==> src/rtl/mult_arbiter.sv <==
// mult_arbiter: round-robin arbiter sharing one multiplier between two requesters
module mult_arbiter #(
   parameter int TIMEOUT_CYC = 20
) (
   input  logic        clk,
   input  logic        reset_L,
   input  logic        req0,
   input  logic        req1,
   input  logic [7:0]  A0,
   input  logic [7:0]  B0,
   input  logic [7:0]  A1,
   input  logic [7:0]  B1,
   output logic        ack0,
   output logic        ack1,
   output logic [15:0] result,
   output logic        err,
   output logic        busy,
   output logic        mult_start,
   output logic [7:0]  mult_A,
   output logic [7:0]  mult_B,
   input  logic        mult_done,
   input  logic [15:0] mult_out
);
   typedef enum logic [1:0] {IDLE, START, WAIT, RESP} state_t;
   localparam logic [7:0] LIM = 8'(TIMEOUT_CYC - 1);
   state_t state;
   logic owner, last, grant;
   logic [7:0] cnt;
   // on a tie the requester not served last wins
   assign grant = (req0 && req1) ? ~last : req1;
   assign busy = state != IDLE;
   always_ff @(posedge clk) begin
      if (!reset_L) begin
         state <= IDLE;
         ack0 <= 1'b0;
         ack1 <= 1'b0;
         mult_start <= 1'b0;
         err <= 1'b0;
         result <= 16'h0000;
         mult_A <= 8'h00;
         mult_B <= 8'h00;
         cnt <= 8'h00;
         owner <= 1'b0;
         last <= 1'b1;
      end else begin
         ack0 <= 1'b0;
         ack1 <= 1'b0;
         mult_start <= 1'b0;
         case (state)
            IDLE: if (req0 || req1) begin
               owner <= grant;
               mult_A <= grant ? A1 : A0;
               mult_B <= grant ? B1 : B0;
               mult_start <= 1'b1;
               state <= START;
            end
            START: begin
               cnt <= 8'h00;
               state <= WAIT;
            end
            WAIT: if (mult_done) begin
               result <= mult_out;
               err <= 1'b0;
               ack0 <= ~owner;
               ack1 <= owner;
               state <= RESP;
            end else if (cnt == LIM) begin
               result <= 16'h0000;
               err <= 1'b1;
               ack0 <= ~owner;
               ack1 <= owner;
               state <= RESP;
            end else begin
               cnt <= cnt + 8'd1;
            end
            RESP: begin
               last <= owner;
               state <= IDLE;
            end
            default: state <= IDLE;
         endcase
      end
   end
endmodule

==> config.mk <==
export PLATFORM = ihp-sg13g2
export DESIGN_NAME = mult_arbiter
export DESIGN_NICKNAME = d
export VERILOG_FILES = /design/src/rtl/mult_arbiter.sv
export SDC_FILE = /design/constraint.sdc
export NUM_CORES = 1
export LEC_CHECK = 0
export BUFFER_PORTS_ARGS = -buffer_cell sg13g2_buf_2
export CAP_MARGIN = 10
export CORE_MARGIN = 20
export CORE_UTILIZATION = 45
export CTS_CLUSTER_DIAMETER = 50
export CTS_CLUSTER_SIZE = 7
export DETAILED_ROUTE_END_ITERATION = 7
export PLACE_DENSITY = 0.83
export SYNTH_ARGS = -nofsm -noshare
export SYNTH_HDL_FRONTEND = slang
export SYNTH_SLANG_ARGS = --single-unit
==> constraint.sdc <==
create_clock -name clk -period 0.9 [get_ports clk]
set_input_delay 0.09 -clock clk [delete_from_list [all_inputs] [get_ports clk]]
set_output_delay 0.09 -clock clk [all_outputs]
set_load 0.05 [all_outputs]
After elaboration in Yosys (flattened, before gate mapping). Index checks and enable logic that the tools add are counted.

Flip-flop bits (word level): 48. Logic and storage cells: 53. Output and inout bits: 37. Input bits: 53.

Multiplexer cells: 19. Add/subtract/negate cells: 1. Equal/unequal tests: 8. Reduce and logical (&&, ||, !) cells: 12. Bitwise logic cells: 2.

Operators with widths (count): 16-bit 2-to-1 mux (2); 8-bit 2-to-1 mux (4); 8-bit case mux with 2 select lines (1); 2-bit AND reduction (5); 8-bit by 1-bit adder with 8-bit output, second input constant (1); 8-bit by 5-bit == test with 1-bit output, second input constant (1); 1-bit 2-to-1 mux (8); 2-bit case mux with 4 select lines (1); 2-bit 2-to-1 mux (3); 2-bit inequality test, second input constant (3); 2-bit nonzero test (3); 2-bit == test, second input constant (2); 3-bit inequality test, second input constant (1); 3-bit AND reduction (1); 2-bit by 1-bit == test with 1-bit output, second input constant (1); 2-bit logical NOT (1); 1-bit NOT (2); 1-bit logical AND (1); 1-bit logical OR (1).

Longest topological paths before layout. Gate-level depths: netlist of run 1.

Depth in word-level cells: 4. Gate-level depth with buffers: 7. Depth with buffers taken out: 5.

Least setup slack after synthesis of run 1. OpenSTA, ideal clock, no wires.

Kind: register to register. Start point: register state[0]. End point: register mult_A[3]. Period minus slack after synthesis: 1.061 ns. Arrival time: 0.937 ns. Library setup time: 0.124 ns. Data required time: 0.776 ns. Path buffers: 2. Path slack: -0.161 ns. Cell stages (with the launch flop): 8. Path through: dfrbpq_1 > buf_4 > nor2_2 > inv_1 > a21oi_2 > buf_1 > o21ai_1 > a21oi_1.

Word-level cells in the longest chain between the ends: 2.

Ends and longest elaborated chain: start, declared (line 26) `state_t state;`; start signal, assigned (line 34) `state <= IDLE;`; start signal, assigned (line 55) `state <= START;`; start signal, assigned (line 59) `state <= WAIT;`; 2-bit logical NOT (line 49) `case (state)`; 2-bit AND reduction (no line); end signal, assigned (line 52) `mult_A <= grant ? A1 : A0;`; end, declared (line 19) `output logic [7:0] mult_A,`.

No other way between the ends. A chain may end at the register's enable or synchronous reset.

Final worst setup path of run 1.
Start point: register cnt[5]. End point: register ack0.

Word-level cells in the longest chain between the ends: 3.

Ends and longest elaborated chain: start, declared (line 28) `logic [7:0] cnt;`; start signal, assigned (line 74) `cnt <= cnt + 8'd1;`; 8-bit by 5-bit == test with 1-bit output (line 67) `end else if (cnt == LIM) begin`; 1-bit 2-to-1 mux (line 67); 1-bit 2-to-1 mux (line 61) `WAIT: if (mult_done) begin`; end signal, assigned (line 64) `ack0 <= ~owner;`; end signal, assigned (line 70) `ack0 <= ~owner;`; end, declared (line 13) `output logic ack0,`.

No other way between the ends.

==> flow_summary.json, run 1 <==
{
  "avgSynthCellArea_um2": 15.8,
  "dp_hpwl_um": 8260,
  "wl_metal3_um": 4230,
  "syn2layout_area_growth_pct": 37.9,
  "synth_comb_area_leader": "compound AO/OA/AOI/OAI gates",
  "crit_arrival_ns": 1.07,
  "min_period_ns": 0.969,
  "use_metal2_pct": 18.3,
  "syn_area_mm2": 0.00457,
  "synth_common_cells": "48 x dfrbpq_1, 41 x inv_1, 39 x a21oi_1",
  "leakage_nw": 235,
  "remaining_drc_errors": 0,
  "cts_tree": "built",
  "portBuffers": 89,
  "grt_pass1_vias": 2404,
  "max_freq_ghz": 1.03,
  "hold_violations": 0,
  "place.gp.congestion": 0.591,
  "grt_util_metal4_pct": 0,
  "peakVddDrop_v": 0.0144,
  "cts_hold_buf": 0,
  "drt_wl_total_um": 10100,
  "grt-ovfl-total": 0,
  "grt_usage_pct": 6.88,
  "setup_violations": 15,
  "synthXorXnorAreaFrac_pct": 0.318,
  "rows": 25,
  "antenna_found_initial": 0,
  "synthSimpleGateAreaFrac_pct": 15.6,
  "core_region_area_mm2": 0.00948,
  "ys_top_cells_by_area": "dfrbpq_1 51%, a21oi_1 7.7%, o21ai_1 7.5%",
  "wl_metal4_um": 190,
  "hp-class": "in -> reg",
  "grt_use_metal3_pct": 10.2,
  "hold_path_depth": 3,
  "status": "finished with violations",
  "rr_startpoint": "cnt[5]",
  "busiest_layer": "Metal2",
  "initial_core_util_pct": 48.2,
  "htreeDepth": 3,
  "synthMuxAreaShare_pct": 6.75,
  "skew_ns": 0.00369,
  "ant_nets": 0,
  "vias": 2357,
  "die_h_um": 141,
  "grt_start_max_net_pins": 9,
  "cp-start-kind": "flop",
  "clkSinkCount": 48,
  "setup_slack_ns": -0.0689,
  "min_to": "result[9]",
  "worst_pin_slew_ns": 0.200,
  "timing.slew.headroom_pct": 92.0,
  "metal2_length_um": 5700,
  "synth-warning-count": 1,
  "yosysSeqAreaShare_pct": 51.5,
  "fanout_violations": 0,
  "hold_start": "mult_out[9]",
  "worst-setup-path-type": "reg -> reg",
  "synth_top_area_share_pct": 51.5,
  "pin_count": 90,
  "synth_compound_area_share_pct": 16.7,
  "timing.hold.ws_ns": 0.0548,
  "clk_latency_ns": 0.23,
  "nWellTaps": 0,
  "die_w_um": 141,
  "rsz0062_at_grt": "yes",
  "reg2reg_depth": 5,
  "num-fill-cells": 486,
  "crit_path_end_kind": "flop",
  "yosysMostFrequentCell": "dfrbpq_1",
  "dieArea_mm2": 0.0198,
  "cts-root-buf": "buf_4",
  "cp_data_required_time_ns": 1.00,
  "path_max_fanout": 5,
  "powerDensity_mw_per_mm2": 787,
  "cts_buffers": 9,
  "failed_checks": "setup timing",
  "final_util_pct": 66.4,
  "yosysTopAreaCell": "dfrbpq_1",
  "path_clk_slew_ns": 0.05,
  "drive_gt1_share_pct": 30.9,
  "grt_first_pass_wirelength_um": 15200,
  "synth_cells": 289,
  "firstDrtPassIters": 4,
  "nNetsFinal": 530,
  "cap_violations": 0,
  "wl_per_cell_um": 21.3,
  "yosysUniqueCellTypes": 32,
  "power.total_mw": 4.96,
  "min_period_over_period_pct": 108,
  "cts_buffer_depth": 2,
  "synth-seq-cells": 48,
  "synthFlopType": "dfrbpq_1",
  "r2r_end": "ack0",
  "drt_iter0_drc": 125,
  "drv_slew": 0,
  "antennaDiodeCount": 0,
  "viasPerCell": 4.96,
  "reg2reg_slack_ns": -0.07
}
[critical path, cell delays in order (launching register included)]
cell and delay [ns]:
dfrbpq_2 0.19, or2_1 0.11, nor4_2 0.16, buf_2 0.13
o21ai_1 0.12, nor3_2 0.12
[area by class of cell]
type	instances	area [µm²]	area share [%]
repair buffers	146	1390	22.1
tie cells	48	348	5.53
multi-input cells	183	1840	29.1
flip-flops and latches	48	2360	37.5
inverters	41	230	3.66
clock buffers	9	131	2.07
[sequential cells by signal, indices dropped and copies added, names as in the netlist]
name        count
owner           1
mult_B          8
cnt             8
ack1            1
result         16
mult_start      1
state           2
err             1
mult_A          8
last            1
ack0            1
[repair_timing]
item / 4_1_cts / 5_1_grt
endpoints found under the setup margin: 30 / 43
pin swaps: 14 / 17
setup buffers: 5 / 4
resized for setup: 17 / 14
gates cloned: 0 / 0
endpoints found under the hold margin: 0 / 0
[routing by layer]
| metal | share of wire, % | vias to the layer above |
|---|---|---|
| Metal2 | 56 | 1017 |
| Metal5 | 0 | - |
| Metal4 | 1.9 | 0 |
| Metal1 | - | 1312 |
| Metal3 | 42 | 28 |
[per-stage QoR]
step                setup slack (ns)  cells  instance area [µm²]  setup TNS, ns
floorplan                    -0.0860    336                 4950          -1.14
global placement             -0.0388    459                 5950         -0.114
detailed placement            -0.121    459                 5950         -0.458
CTS                          -0.0495    473                 6200         -0.339
global route                  -0.153    475                 6300          -1.79
finish                       -0.0689    475                 6300         -0.345
[kinds of logic (layout without fill, tap and decap cells)]
family / Yosys count / in the layout
buffers and inverters: 57 / 196
AOI/OAI and AO/OA: 82 / 82
and+or+nand+nor: 83 / 83
DFF: 48 / 48
other: 1 / 48
muxes: 17 / 17
xor gates and xnor gates: 1 / 1
[worst max-delay path by stage]
stage	from	to	slack, ns	cells after the start
floorplan	cnt[6]	result[0]	-0.09	6
global placement	cnt[5]	ack1	-0.04	5
detailed placement	cnt[5]	ack0	-0.12	5
CTS	cnt[6]	cnt[2]	-0.05	6
global route	cnt[5]	ack1	-0.15	5
finish	cnt[5]	ack0	-0.07	5
[cells in the final DEF (no fill, tap or decap), types with 6 or more instances in the layout]
cell,netlist,routed
a21oi_1,39,38
nand2b_1,6,6
nand3_1,6,6
dfrbpq_1,48,43
buf_8,1,8
buf_2,5,108
nand2_1,21,21
buf_1,8,29
o21ai_1,38,38
mux2_1,17,17
inv_1,41,39
nor2_1,24,22
nor2b_1,6,6
tiehi,1,48
buf_4,1,10
[power by group]
| group | internal (mW) | switching (mW) |
|---|---|---|
| clock | 0.368 | 0.449 |
| combinational | 0.380 | 0.601 |
| sequential | 3.10 | 0.0616 |
| total | 3.84 | 1.11 |
Note: power is estimated with default switching activity, not from simulation.
==> run 2: changes to the inputs <==
- CORE_MARGIN: 20 -> 18
- CORE_UTILIZATION: 45 -> 25
- PLACE_DENSITY: 0.83 -> 0.54
- clock period: 0.9 -> 0.85 ns (I/O delays scaled with it)
==> flow_summary.json, run 2 (synthesis gave the netlist of run 1 again) <==
{
  "grt_first_pass_wirelength_um": 16100,
  "crit_arrival_ns": 1.04,
  "failed_checks": "setup timing",
  "portBuffers": 89,
  "cts_tree": "built",
  "worst_pin_slew_ns": 0.216,
  "cts_hold_buf": 0,
  "slowest_delay_ns": 0.19,
  "reg2reg_slack_ns": -0.1,
  "min_period_over_period_pct": 112,
  "rsz0062_at_grt": "yes",
  "layout_commonest_cell": "buf_2",
  "setup_violations": 43,
  "grt_start_max_net_pins": 9,
  "status": "finished with violations",
  "rr_startpoint": "cnt[6]",
  "layout_common_cells": "102 x buf_2, 48 x tiehi, 44 x dfrbpq_1, 43 x buf_1, 40 x inv_1",
  "syn2layout_area_growth_pct": 48.9,
  "vias": 2405,
  "fanout_violations": 0,
  "viasPerCell": 4.88,
  "crit_cells": 5,
  "cts-root-buf": "buf_4",
  "die_w_um": 171,
  "final_util_pct": 38.1,
  "leakage_nw": 724,
  "drv_slew": 0,
  "cp-start-kind": "flop",
  "clk_latency_ns": 0.23,
  "hp-class": "in -> reg",
  "remaining_drc_errors": 0,
  "initial_core_util_pct": 25.6,
  "die_h_um": 171,
  "crit_path_cell_trace": "or2_1 -> nor4_2 -> buf_2 -> o21ai_1 -> nor3_2",
  "dp_hpwl_um": 8300,
  "drt_wl_total_um": 10500,
  "stdcell_area_mm2": 0.00680,
  "setup_slack_ns": -0.0979,
  "powerDensity_mw_per_mm2": 823,
  "dieArea_mm2": 0.0293,
  "endpoint": "ack0",
  "hold_violations": 0,
  "worst-setup-path-type": "reg -> reg",
  "cap_violations": 0,
  "crit_slowest_cell": "dfrbpq_2",
  "firstDrtPassIters": 4,
  "rows": 35,
  "place_ws_ns": -0.106,
  "grt_usage_pct": 4.88,
  "worst-path-buf-inv": 1,
  "drive_gt1_share_pct": 34.5,
  "crit_path_end_kind": "flop",
  "path_max_fanout": 4,
  "cp_data_required_time_ns": 0.94,
  "r2r_end": "ack0",
  "skew_ns": 0.00412,
  "timing.slew.headroom_pct": 91.4,
  "wl_per_cell_um": 21.2,
  "cts_buffers": 9,
  "min_period_ns": 0.948,
  "clkSinkCount": 48,
  "startpoint": "cnt[6]",
  "max_freq_ghz": 1.05,
  "path_clk_slew_ns": 0.05,
  "peakVddDrop_v": 0.0109,
  "core_region_area_mm2": 0.0178,
  "largest-register": "result",
  "grt_pass1_vias": 2569,
  "ant_nets": 0,
  "place_area_mm2": 0.00611,
  "antenna_found_initial": 0,
  "htreeDepth": 3,
  "cts_buffer_depth": 2,
  "cpLargestDelayFamily": "simple AND/OR/NAND/NOR gates",
  "place.gp.congestion": 0.580,
  "grt-ovfl-total": 0,
  "drt_iter0_drc": 70,
  "nWellTaps": 0,
  "nNetsFinal": 541,
  "pin_count": 90,
  "antennaDiodeCount": 0,
  "reg2reg_depth": 5,
  "largest_register_ffs": 16
}
-- run 2: cell count changes in the layout (fill, tap and decap cells not counted), sizes merged --
cell,previous run,this run
buf,155,173
-- run 2: area by class of cell --
cell class                 instances  area (µm²)
multi-input combinational        183        1940
sequential                        48        2360
timing repair buffer             157        1740
fill                            1175       11000
clock buffer                      16         181
tie                               48         348
inverter                          41         229
-- run 2: worst min-delay path by stage --
stage                       startpoint          to  slack (ns)  cells after the start
after floorplan            mult_out[1]   result[1]        0.22                      2
after global routing      mult_out[10]  result[10]        0.01                      3
after CTS                 mult_out[10]  result[10]        0.03                      3
final                     mult_out[10]  result[10]        0.04                      3
after detailed placement  mult_out[10]  result[10]        0.28                      3
after global placement    mult_out[14]  result[14]        0.28                      3
-- run 2: timing repair --
action / 4_1_cts / 5_1_grt
pin swaps: 24 / 25
setup endpoints to repair: 44 / 46
gates resized for setup: 30 / 29
setup buffers: 7 / 6
-- run 2: routing by layer --
layer / vias up / GRT usage, % / part of all wire, % / wire [µm]
Metal5: - / 0 / 0 / 0
Metal4: 0 / 0 / 0.43 / 45
Metal3: 16 / 8.38 / 48 / 5050
Metal2: 1048 / 11.5 / 51 / 5350
Metal1: 1341 / - / - / -
-- run 2: where the power goes --
group | switching [mW] | internal, mW
Sequential | 0.0693 | 3.28
Combinational | 0.677 | 0.583
Clock | 0.508 | 0.482
-- run 2: worst reg2reg max path: stages, from the launching register on --
cell,delay (ns)
dfrbpq_2,0.19
or2_1,0.11
nor4_2,0.15
buf_2,0.13
o21ai_1,0.12
nor3_2,0.11
-- run 2: metrics by stage --
stage	setup TNS, ns	power (mW)	cells	hold slack (ns)
floorplan	-2.66	4.02	336	0.216
global placement	-2.48	4.39	465	0.278
detailed placement	-2.62	4.40	465	0.280
CTS	-2.10	5.62	488	0.0321
global route	-4.31	5.86	493	0.0105
finish	-1.89	5.60	493	0.0443
